==> src/rtl/lut_cfg_loader_if.sv <==
// Serial configuration handshake for the LUT loader.
// Master drives start/data/valid; slave returns ready/done/err.
interface lut_cfg_loader_if;
  logic cfg_start;
  logic cfg_din;
  logic cfg_valid;
  logic cfg_ready;
  logic cfg_done;
  logic cfg_err;

  modport master (
    output cfg_start,
    output cfg_din,
    output cfg_valid,
    input  cfg_ready,
    input  cfg_done,
    input  cfg_err
  );

  modport slave (
    input  cfg_start,
    input  cfg_din,
    input  cfg_valid,
    output cfg_ready,
    output cfg_done,
    output cfg_err
  );
endinterface

==> src/rtl/lut_cfg_loader.sv <==
// 3-input LUT whose truth table is reloaded over a serial bit stream.
// Define LUT_CFG_PARITY_EN to require a trailing even-parity bit.
module lut_cfg_loader #(
  parameter logic [7:0] INIT = 8'h00
) (
  input  logic             clk,
  input  logic             rst_n,
  lut_cfg_loader_if.slave  cfg,
  input  logic             a,
  input  logic             b,
  input  logic             c,
  output logic             s,
  output logic [7:0]       cfg_word
);

`ifdef LUT_CFG_PARITY_EN
  typedef enum logic [1:0] {
    IDLE   = 2'd0,
    SHIFT  = 2'd1,
    PAR    = 2'd2,
    COMMIT = 2'd3
  } state_t;
`else
  typedef enum logic [1:0] {
    IDLE   = 2'd0,
    SHIFT  = 2'd1,
    COMMIT = 2'd3
  } state_t;
`endif

  state_t      state;
  state_t      nxt;
  logic [2:0]  cnt;
  logic [7:0]  shadow;
  logic [7:0]  table_q;
  logic        done_q;
  logic        ready;
  logic        clr;
  logic        shift_en;
  logic        load;
`ifdef LUT_CFG_PARITY_EN
  logic        err_set;
  logic        err_q;
`endif

  // Next state and per-cycle controls; start wins over a data bit.
  always_comb begin
    nxt      = state;
    ready    = 1'b0;
    clr      = 1'b0;
    shift_en = 1'b0;
    load     = 1'b0;
`ifdef LUT_CFG_PARITY_EN
    err_set  = 1'b0;
`endif
    unique case (state)
      IDLE: begin
        if (cfg.cfg_start) begin
          nxt = SHIFT;
          clr = 1'b1;
        end
      end
      SHIFT: begin
        ready = 1'b1;
        if (cfg.cfg_start) begin
          clr = 1'b1;
        end else if (cfg.cfg_valid) begin
          shift_en = 1'b1;
          if (cnt == 3'd7) begin
`ifdef LUT_CFG_PARITY_EN
            nxt = PAR;
`else
            nxt = COMMIT;
`endif
          end
        end
      end
`ifdef LUT_CFG_PARITY_EN
      PAR: begin
        ready = 1'b1;
        if (cfg.cfg_start) begin
          nxt = SHIFT;
          clr = 1'b1;
        end else if (cfg.cfg_valid) begin
          if (^{shadow, cfg.cfg_din}) begin
            err_set = 1'b1;
            nxt     = IDLE;
          end else begin
            nxt = COMMIT;
          end
        end
      end
`endif
      COMMIT: begin
        load = 1'b1;
        nxt  = IDLE;
      end
      default: nxt = IDLE;
    endcase
  end

  // FSM state register.
  always_ff @(posedge clk or negedge rst_n) begin
    if (!rst_n) state <= IDLE;
    else        state <= nxt;
  end

  // Bit counter and shadow register, filled LSB first.
  always_ff @(posedge clk or negedge rst_n) begin
    if (!rst_n) begin
      cnt    <= 3'd0;
      shadow <= 8'h00;
    end else if (clr) begin
      cnt    <= 3'd0;
      shadow <= 8'h00;
    end else if (shift_en) begin
      cnt         <= cnt + 3'd1;
      shadow[cnt] <= cfg.cfg_din;
    end
  end

  // Active table only changes on a commit, never mid-load.
  always_ff @(posedge clk or negedge rst_n) begin
    if (!rst_n)    table_q <= INIT;
    else if (load) table_q <= shadow;
  end

  // Registered status pulses, aligned with the table update.
  always_ff @(posedge clk or negedge rst_n) begin
    if (!rst_n) begin
      done_q <= 1'b0;
`ifdef LUT_CFG_PARITY_EN
      err_q  <= 1'b0;
`endif
    end else begin
      done_q <= load;
`ifdef LUT_CFG_PARITY_EN
      err_q  <= err_set;
`endif
    end
  end

  assign cfg.cfg_ready = ready;
  assign cfg.cfg_done  = done_q;
`ifdef LUT_CFG_PARITY_EN
  assign cfg.cfg_err   = err_q;
`else
  assign cfg.cfg_err   = 1'b0;
`endif

  assign s        = table_q[{a, b, c}];
  assign cfg_word = table_q;

endmodule

==> src/flat_wrapper.sv <==
// flat-port wrapper written by rule: the top's interface ports become plain ports
module lut_cfg_loader_flat 
#(
  parameter logic [7:0] INIT = 8'h00
)
  (clk, rst_n, a, b, c, s, cfg_word, cfg_cfg_start, cfg_cfg_din, cfg_cfg_valid, cfg_cfg_ready, cfg_cfg_done, cfg_cfg_err);
  lut_cfg_loader_if cfg_i ();
  input  logic clk;
  input  logic rst_n;
  input  logic a;
  input  logic b;
  input  logic c;
  output logic s;
  output logic [7:0] cfg_word;
  input wire logic [$bits(cfg_i.cfg_start)-1:0] cfg_cfg_start;
  input wire logic [$bits(cfg_i.cfg_din)-1:0] cfg_cfg_din;
  input wire logic [$bits(cfg_i.cfg_valid)-1:0] cfg_cfg_valid;
  output wire logic [$bits(cfg_i.cfg_ready)-1:0] cfg_cfg_ready;
  output wire logic [$bits(cfg_i.cfg_done)-1:0] cfg_cfg_done;
  output wire logic [$bits(cfg_i.cfg_err)-1:0] cfg_cfg_err;
  assign cfg_i.cfg_start = cfg_cfg_start;
  assign cfg_i.cfg_din = cfg_cfg_din;
  assign cfg_i.cfg_valid = cfg_cfg_valid;
  assign cfg_cfg_ready = cfg_i.cfg_ready;
  assign cfg_cfg_done = cfg_i.cfg_done;
  assign cfg_cfg_err = cfg_i.cfg_err;
  lut_cfg_loader #(.INIT(INIT)) u_core (.clk(clk), .rst_n(rst_n), .cfg(cfg_i), .a(a), .b(b), .c(c), .s(s), .cfg_word(cfg_word));
endmodule
==> config.mk <==
export PLATFORM = ihp-sg13g2
export DESIGN_NAME = lut_cfg_loader_flat
export DESIGN_NICKNAME = d
export VERILOG_FILES = /design/src/rtl/lut_cfg_loader_if.sv /design/src/rtl/lut_cfg_loader.sv /design/src/flat_wrapper.sv
export SDC_FILE = /design/constraint.sdc
export NUM_CORES = 1
export LEC_CHECK = 0
export ABC_CLOCK_PERIOD_IN_PS = 1100
export BUFFER_PORTS_ARGS = -buffer_cell sg13g2_buf_4
export CAP_MARGIN = 20
export CORE_AREA = 18 18 81 84
export DETAILED_ROUTE_END_ITERATION = 12
export DIE_AREA = 0 0 99 102
export GPL_TIMING_DRIVEN = 1
export PLACE_DENSITY = 0.74
export SYNTH_ARGS = -nofsm -noshare
export SYNTH_HDL_FRONTEND = slang
export SYNTH_SLANG_ARGS = --single-unit
==> constraint.sdc <==
create_clock -name clk -period 1.1 [get_ports clk]
set_clock_uncertainty 0.05 [all_clocks]
set_input_delay 0.11 -clock clk [delete_from_list [all_inputs] [get_ports clk]]
set_output_delay 0.11 -clock clk [all_outputs]
set_load 0.005 [all_outputs]
# Word level (Yosys, flattened, before mapping)
# Cells that the tools add are included.
[classes]
addsub = 1
n_lt_le_gt_ge = 3
eq_ne = 7
muxes = 21
n_reduce_logical = 5
[op_table]
columns = ["cell", "n"]
rows = [
  ["8-bit 2-to-1 mux", 2],
  ["1-bit 2-to-1 mux", 9],
  ["8-bit bitwise mux", 1],
  ["3-bit by 4-bit less-than comparator with 1-bit output, second input constant", 2],
  ["2-bit 2-to-1 mux", 4],
  ["3-bit 2-to-1 mux", 2],
  ["2-bit inequality test, second input constant", 3],
  ["2-bit one-hot mux with 2 select lines", 1],
  ["4-bit AND reduction", 1],
  ["3-bit by 1-bit adder with 3-bit output, second input constant", 1],
  ["1-bit binary-select mux with 3-bit select", 1],
  ["1-bit demux with 3-bit select", 1],
  ["3-bit == test, second input constant", 1],
  ["3-bit by 1-bit >= comparator with 1-bit output, second input constant", 1],
  ["2-bit by 1-bit == test with 1-bit output, second input constant", 1],
  ["2-bit == test, second input constant", 1],
  ["2-bit logical NOT", 1],
  ["2-bit by 1-bit inequality test with 1-bit output, second input constant", 1],
  ["2-bit nonzero test", 1],
  ["2-bit OR reduction", 1],
  ["1-bit logical AND", 1],
]
[word_totals]
register_bits = 22
inputBits = 8
out_inout_bits = 12
elab_cells = 42

# Depth between registers and ports, before layout
# Gate-level depths: netlist (run 1).
[logic_depth]
ltp_word = 7
ltp_mapped = 4

# Worst setup path before layout (run 1)
# Ideal clock, no wire load.
[synth_timing]
path_type = "register to register"
start = "register u_core.cnt[0]"
end = "register u_core.shadow[5]"
setup_time_ns = 0.122
t_arrival_ns = 0.734
required_time_ns = 0.928
path_slack_ns = 0.194
stages_incl_launch_ff = 4
path_buffers = 0
period_less_slack_ns = 0.906
path_cell_list = "dfrbpq_1 -> inv_1 -> nor4_2 -> mux2_1"
[synth_via]
elab_chain_cells = 7
elab_cells_between_ends = 8
[synth_rtl]
columns = ["item", "line_no", "rtl"]
rows = [
  ["start, declared", "lut_cfg_loader.sv:33", "logic [2:0] cnt;"],
  ["start signal, assigned", "lut_cfg_loader.sv:117", "cnt <= cnt + 3'd1;"],
  ["3-bit by 4-bit less-than comparator with 1-bit output (implied by the code) / 3-bit by 1-bit >= comparator with 1-bit output (equally long branches)", "lut_cfg_loader.sv:118", "shadow[cnt] <= cfg.cfg_din;"],
  ["1-bit logical AND (implied by the code)", "lut_cfg_loader.sv:118", ""],
  ["1-bit 2-to-1 mux (implied by the code)", "lut_cfg_loader.sv:118", ""],
  ["1-bit demux with 3-bit select *", "lut_cfg_loader.sv:118", ""],
  ["8-bit bitwise mux *", "lut_cfg_loader.sv:118", ""],
  ["8-bit 2-to-1 mux *", "lut_cfg_loader.sv:116", "end else if (shift_en) begin"],
  ["8-bit 2-to-1 mux *", "lut_cfg_loader.sv:113", "end else if (clr) begin"],
  ["end signal, assigned by index", "lut_cfg_loader.sv:118", ""],
  ["end, declared", "lut_cfg_loader.sv:34", "logic [7:0] shadow;"],
]
# Every way passes the cells marked *; elsewhere a longest branch is shown, timed or not. The select of a mux whose other input is x is not followed.
# A chain may end at the register's enable or synchronous reset.

# Worst setup path after layout (run 1)
[layout_timing]
start = "register u_core.state[1]"
end = "register u_core.shadow[2]"
[layout_via]
elab_chain_cells = 4
elab_cells_between_ends = 7
[layout_rtl]
columns = ["item", "line_no", "rtl"]
rows = [
  ["start, declared", "lut_cfg_loader.sv:31", "state_t state;"],
  ["start signal, assigned", "lut_cfg_loader.sv:105", "else state <= nxt;"],
  ["2-bit by 1-bit == test with 1-bit output / 2-bit logical NOT (equally long branches)", "lut_cfg_loader.sv:56", "unique case (state)"],
  ["2-bit OR reduction (no source line)", "--", ""],
  ["1-bit 2-to-1 mux", "--", ""],
  ["8-bit 2-to-1 mux / 2-bit nonzero test (equally long branches)", "--", ""],
]
# Several ways; a longest one is shown, not always the timed one.

==> metrics.txt, run 1 <==
status finished clean; P_leak 115.5 nW; DRC violations left 0; fraction of layout cells with a size suffix above 1 30.51%; worst slew slack as a fraction of its limit 91.60%; worst flop-to-flop path startpoint u_core.state[1]; DP Wirelength 2249 microns; total stage count of the critical path 5; Yosys warning count 1; Die Footprint 10,100 sq um; XOR/XNOR Fraction of Synth Area 0.7373%; maximum clock rate 974.0 MHz; clock input transition at the sequential cells of the worst setup and hold paths 70 ps; number of H-tree branching levels 2; PortBufs 18; category of cells accounting for the largest share of critical-path delay simple AND/OR/NAND/NOR gates; remaining global-route overflow 0; first element of the critical path u_core.state[1]; final-report setup violation count 0; count of pins on the block boundary 20; first-pass iteration count of the detailed router 4; total placed cells including tap cells 106; Crit. End Element flop; peak per-stage delay on the critical path 230 ps; drt initial violations 32; area after detailed placement 2252 sq um; type of the most critical hold path in -> async; largest net degree at the start of global routing 9; max-capacitance violation count 0; fraction of synthesized area in multiplexers 20.46%; row count 17; capture point of the critical path u_core.shadow[2]; PD cells 614.2 nW/um^2; data arrival time at the worst-slack endpoint 1070 ps; worst-path maximum fanout 8; worst skew pair latency 200 ps; share of the clock period used by the worst path 93.33%; required time worst endpoint 1140 ps; main combinational cell family by area after synthesis multiplexers; Initial Utilization 49.10%; worst-case setup slack after placement 79.89 ps; class of the most critical setup path reg -> reg; count of antenna diodes in the layout 0; maximum ir drop on the vdd rail 0.003669 V; number of buffers inserted during clock tree synthesis 5; highest-delay cell along the critical path sg13g2_dfrbpq_1; routed vias/inst 5.831; most common cell after layout, fill and taps aside sg13g2_dfrbpq_1; post-detailed-route count of antenna-violating nets 0; transition time at the pin with the least slew margin 210.6 ps; x dimension of the die 99 microns; sort of element at the start of the critical path flop; list of cells traversed by the critical path nand3b_1, buf_4, buf_8, nor4_2, mux2_1; setup slack on the worst flop-to-flop path 70 ps; proportion of synthesized chip area in sequential cells 54.75%; cell count of the worst reg-to-reg path 5; number of buffers and inverters on the critical path 2; summed area of non-filler cells in the final layout 2370 sq um; non-filler cells, final 118; Primary FF master, synth sg13g2_dfrbpq_1; simple logic cell fraction of the synthesized area 19.08%; syn avg cell area 23.44 sq um; vias after detailed routing 688; count of different cell masters after synthesis 22; Slew Limit Fails 0; commonest cells after routing, fill and taps aside sg13g2_dfrbpq_1, sg13g2_buf_4, sg13g2_mux2_1; number of antenna violations at the first check in global routing 0; synthesized cell area 1969 sq um; Fin. Hold Viols 0; Post-layout nets 126; clock tree buffer depth 2; number of tap cells inserted 0; number of clock sinks seen by CTS 22; clock period minus final worst setup slack 1027 ps; number of fill cells in the layout 217; aggregate global-route resource usage 4.526%; TritonCTS clock tree built; clk root buf sg13g2_buf_2; die height 102 microns; area growth from synthesis to layout 20.37%; number of global-route vias before repair 736; pins over their fanout limit 0; capturing point of the worst reg2reg path u_core.shadow[2]; routability congestion estimate 0.4823; post-synthesis compound-gate area fraction 0.9217%; routed length per instance 25.48 microns; syn nets 92; Core Region 4010 sq um; wire length of the first global-routing pass 4752 microns; number of flip-flops and latches in the synthesized netlist 22; instance count of the mapped netlist 84; Final Worst Setup Slack 73.35 ps; final routed wirelength across all metal layers 3007 microns
[registers in the layout, indices dropped and copies added (netlist names)]
| register | cells |
|---|---|
| u_core.shadow | 8 |
| u_core.cfg.cfg_done | 1 |
| u_core.cfg_word | 8 |
| u_core.state | 2 |
| u_core.cnt | 3 |
[synthesized netlist by cell type, types with 2 or more instances]
library cell	number	area [sq um]
sg13g2_mux2_1	18	326.6
sg13g2_buf_4	2	29.03
sg13g2_nor2_1	3	21.77
sg13g2_and2_1	9	81.65
sg13g2_mux4_1	2	76.20
sg13g2_inv_1	5	27.22
sg13g2_nor4_2	8	174.2
sg13g2_nand4_1	2	21.77
sg13g2_dfrbpq_1	22	1078
[worst min-delay path by stage]
stage                  start                to  slack, ps  cells after the start
3_3_place_gp   cfg_cfg_start   u_core.state[1]        210                      2
5_1_grt                rst_n  u_core.shadow[6]         20                      1
3_5_place_dp   cfg_cfg_start   u_core.state[1]        210                      2
6_report               rst_n  u_core.shadow[6]         50                      1
2_1_floorplan  cfg_cfg_start   u_core.state[1]        120                      1
4_1_cts                rst_n  u_core.shadow[6]         40                      1
[per-stage QoR]
step                power, mW  setup TNS [ps]  hold WS, ps  util [%]
finish                  1.455               0        45.78     59.10
global route            1.499          -10.37        20.51     59.10
CTS                     1.453               0        42.95     57.96
detailed placement      1.201               0        209.3     56.15
global placement        1.199               0        210.4     56.15
floorplan               1.162               0        120.1         -
[kinds of logic (layout without fill, tap and decap cells)]
| logic type | Yosys count | after routing |
|---|---|---|
| simple gates | 29 | 29 |
| mux | 20 | 20 |
| flops | 22 | 22 |
| xor+xnor | 1 | 1 |
| other cells | 1 | 1 |
| compound gates | 2 | 2 |
| buf+inv | 9 | 43 |
[power breakdown]
part	switching (mW)	internal (mW)
combinational	0.0483	0.0491
clock	0.169	0.0963
sequential	0.00938	1.08
[final cells by class]
type                            count  area (sq um)  area share, %
Clock buffer                        5         45.36          1.914
Tie cell                            1         7.258         0.3063
Multi-Input combinational cell     52         811.0          34.23
Sequential cell                    22          1078          45.48
Clock inverter                      2         10.89         0.4594
Timing Repair Buffer               31         390.1          16.46
Inverter                            5         27.22          1.149
[metal layers]
metal / track usage, % / wire, microns / up-vias
Metal1: - / - / 381
Metal2: 11.42 / 1639 / 301
Metal3: 7.098 / 1353 / 6
Metal4: 0 / 14 / 0
Metal5: 0 / 0 / -
[what timing repair did]
action                                  4_1_cts  5_1_grt
endpoints found under the setup margin        0        1
endpoints found under the hold margin         1        0
setup buffers                                 0        4
resized for setup                             0        1
hold buffers                                  1        0
Power figures use the tool's default switching activity.
==> run 2: changes to the inputs <==
Settings changed: ABC_CLOCK_PERIOD_IN_PS 1100 to 830, CORE_AREA 18 18 81 84 to unset, CORE_UTILIZATION set to 49, DIE_AREA 0 0 99 102 to unset, PLACE_DENSITY 0.74 to 0.75.
Clock period 1.1 ns to 0.83 ns, I/O delays scaled along.
==> metrics.txt, run 2 (same netlist as run 1, synthesis figures left out) <==
PD cells 742.4 nW/um^2; Total Neg Setup Slack -990.6 ps; worst skew pair latency 200 ps; largest net degree at the start of global routing 9; total placed cells including tap cells 121; final-report setup violation count 19; number of fill cells in the layout 174; sort of element at the start of the critical path flop; wire length of the first global-routing pass 5558 microns; summed area of non-filler cells in the final layout 2640 sq um; Die Footprint 9680 sq um; Fin. Hold Viols 0; status finished with violations; failing checks setup timing; Slew Limit Fails 0; final routed wirelength across all metal layers 3364 microns; DRC violations left 0; worst-case setup slack after placement -168.4 ps; setup slack on the worst flop-to-flop path -100 ps; switching share of power 15.65%; area after detailed placement 2404 sq um; fraction of layout cells with a size suffix above 1 44.85%; number of tap cells inserted 0; drt initial violations 68; overall power 1.960 mW; Net Sw Power 0.3067 mW; number of buffers inserted during clock tree synthesis 5; die height 98.39 microns; routed vias/inst 5.544; Crit. End Element flop; data arrival time at the worst-slack endpoint 970 ps; P_leak 92.86 nW; row count 16; worst flop-to-flop path startpoint u_core.state[1]; required time worst endpoint 870 ps; remaining global-route overflow 0; count of pins on the block boundary 20; pins over their fanout limit 0; capturing point of the worst reg2reg path u_core.shadow[0]; post-detailed-route count of antenna-violating nets 0; routed length per instance 24.74 microns; share of the clock period used by the worst path 112.0%; non-filler cells, final 136; first-pass iteration count of the detailed router 5; number of H-tree branching levels 2; maximum clock rate 1076 MHz; combinational share of power 8.4%; worst slew slack as a fraction of its limit 93.14%; Final Worst Setup Slack -99.69 ps; DP Wirelength 2550 microns; PortBufs 18; class of the most critical setup path reg -> reg; Core Region 3803 sq um; Initial Utilization 51.77%; number of global-route vias before repair 817; routability congestion estimate 0.4782; clk root buf sg13g2_buf_2; worst-path maximum fanout 8; vias after detailed routing 754; post-route core utilization 69.42%; area growth from synthesis to layout 34.10%; number of clock sinks seen by CTS 22; x dimension of the die 98.39 microns; commonest cells after routing, fill and taps aside sg13g2_mux2_1, sg13g2_buf_4, sg13g2_buf_1; Post-layout nets 144; count of antenna diodes in the layout 0; register share of total power 73.7%; clock tree buffer depth 2; transition time at the pin with the least slew margin 172.1 ps; unrepaired setup endpoints after global routing yes; Fin Hold WS 31.46 ps; cell count of the worst reg-to-reg path 4; number of antenna violations at the first check in global routing 0; clock network fraction of total power 17.9%; clock input transition at the sequential cells of the worst setup and hold paths 70 ps; max-capacitance violation count 0; type of the most critical hold path in -> async; aggregate global-route resource usage 5.464%; internal power 1.653 mW; capture point of the critical path u_core.shadow[0]; clock period minus final worst setup slack 929.7 ps; maximum ir drop on the vdd rail 0.002734 V; first element of the critical path u_core.state[1]; TritonCTS clock tree built
-- run 2: cell types whose count changed in the layout (fill, tap and decap cells not counted), moves of 3 or more --
cell	previous run	this run
sg13g2_buf_1	9	17
sg13g2_inv_1	7	4
sg13g2_dfrbpq_2	0	8
sg13g2_buf_2	6	12
sg13g2_buf_8	1	5
sg13g2_dfrbpq_1	22	14
sg13g2_inv_2	0	3
-- run 2: worst min-delay path by stage --
stage                             endpoint  slack, ps  cells after the start
after global placement     u_core.state[1]        180                      2
final                     u_core.shadow[7]         30                      1
after detailed placement   u_core.state[1]        180                      2
after CTS                 u_core.shadow[7]         30                      1
after global routing      u_core.shadow[7]          8                      1
after floorplan            u_core.state[1]         90                      1
-- run 2: area by class of cell --
cell class                      count  area, sq um  share of cell area (%)
Clock buffer                        5        45.36                   1.718
Inverter                            5        32.66                   1.237
Tie cell                            1        7.258                  0.2749
Timing Repair Buffer               49        627.8                   23.78
Multi-Input combinational cell     52        823.7                   31.20
Clock inverter                      2        10.89                  0.4124
Sequential cell                    22         1092                   41.37
-- run 2: per-layer routing --
layer	share of wire, %	routed length [microns]	track usage, %	vias up
Metal2	59	1977	15.40	322
Metal1	-	-	-	418
Metal3	40	1330	7.509	12
Metal5	0.54	18	0	-
Metal4	1.1	37	0	2
-- run 2: worst max-delay path, cell delays in order (launching register included) --
cell             delay, ps
sg13g2_dfrbpq_1        190
sg13g2_nand3b_1        130
sg13g2_buf_4           140
sg13g2_nor4_2          120
sg13g2_mux2_1          180
-- run 2: power by group through the flow --
stage          logic [mW]  registers [mW]  clock network, mW
2_1_floorplan      0.0658            1.48                  0
3_3_place_gp        0.143            1.47                  0
3_5_place_dp        0.149            1.47                  0
4_1_cts             0.163            1.44              0.362
5_1_grt             0.177            1.44              0.417
6_report            0.164            1.45              0.351
-- run 2: repair_timing --
item | CTS | global route
hold endpoints to repair | 1 | 0
setup buffers | 6 | 3
hold buffers | 1 | 0
pin swaps | 4 | 1
setup endpoints to repair | 22 | 23
gates resized for setup | 19 | 6
gates cloned | 0 | 0
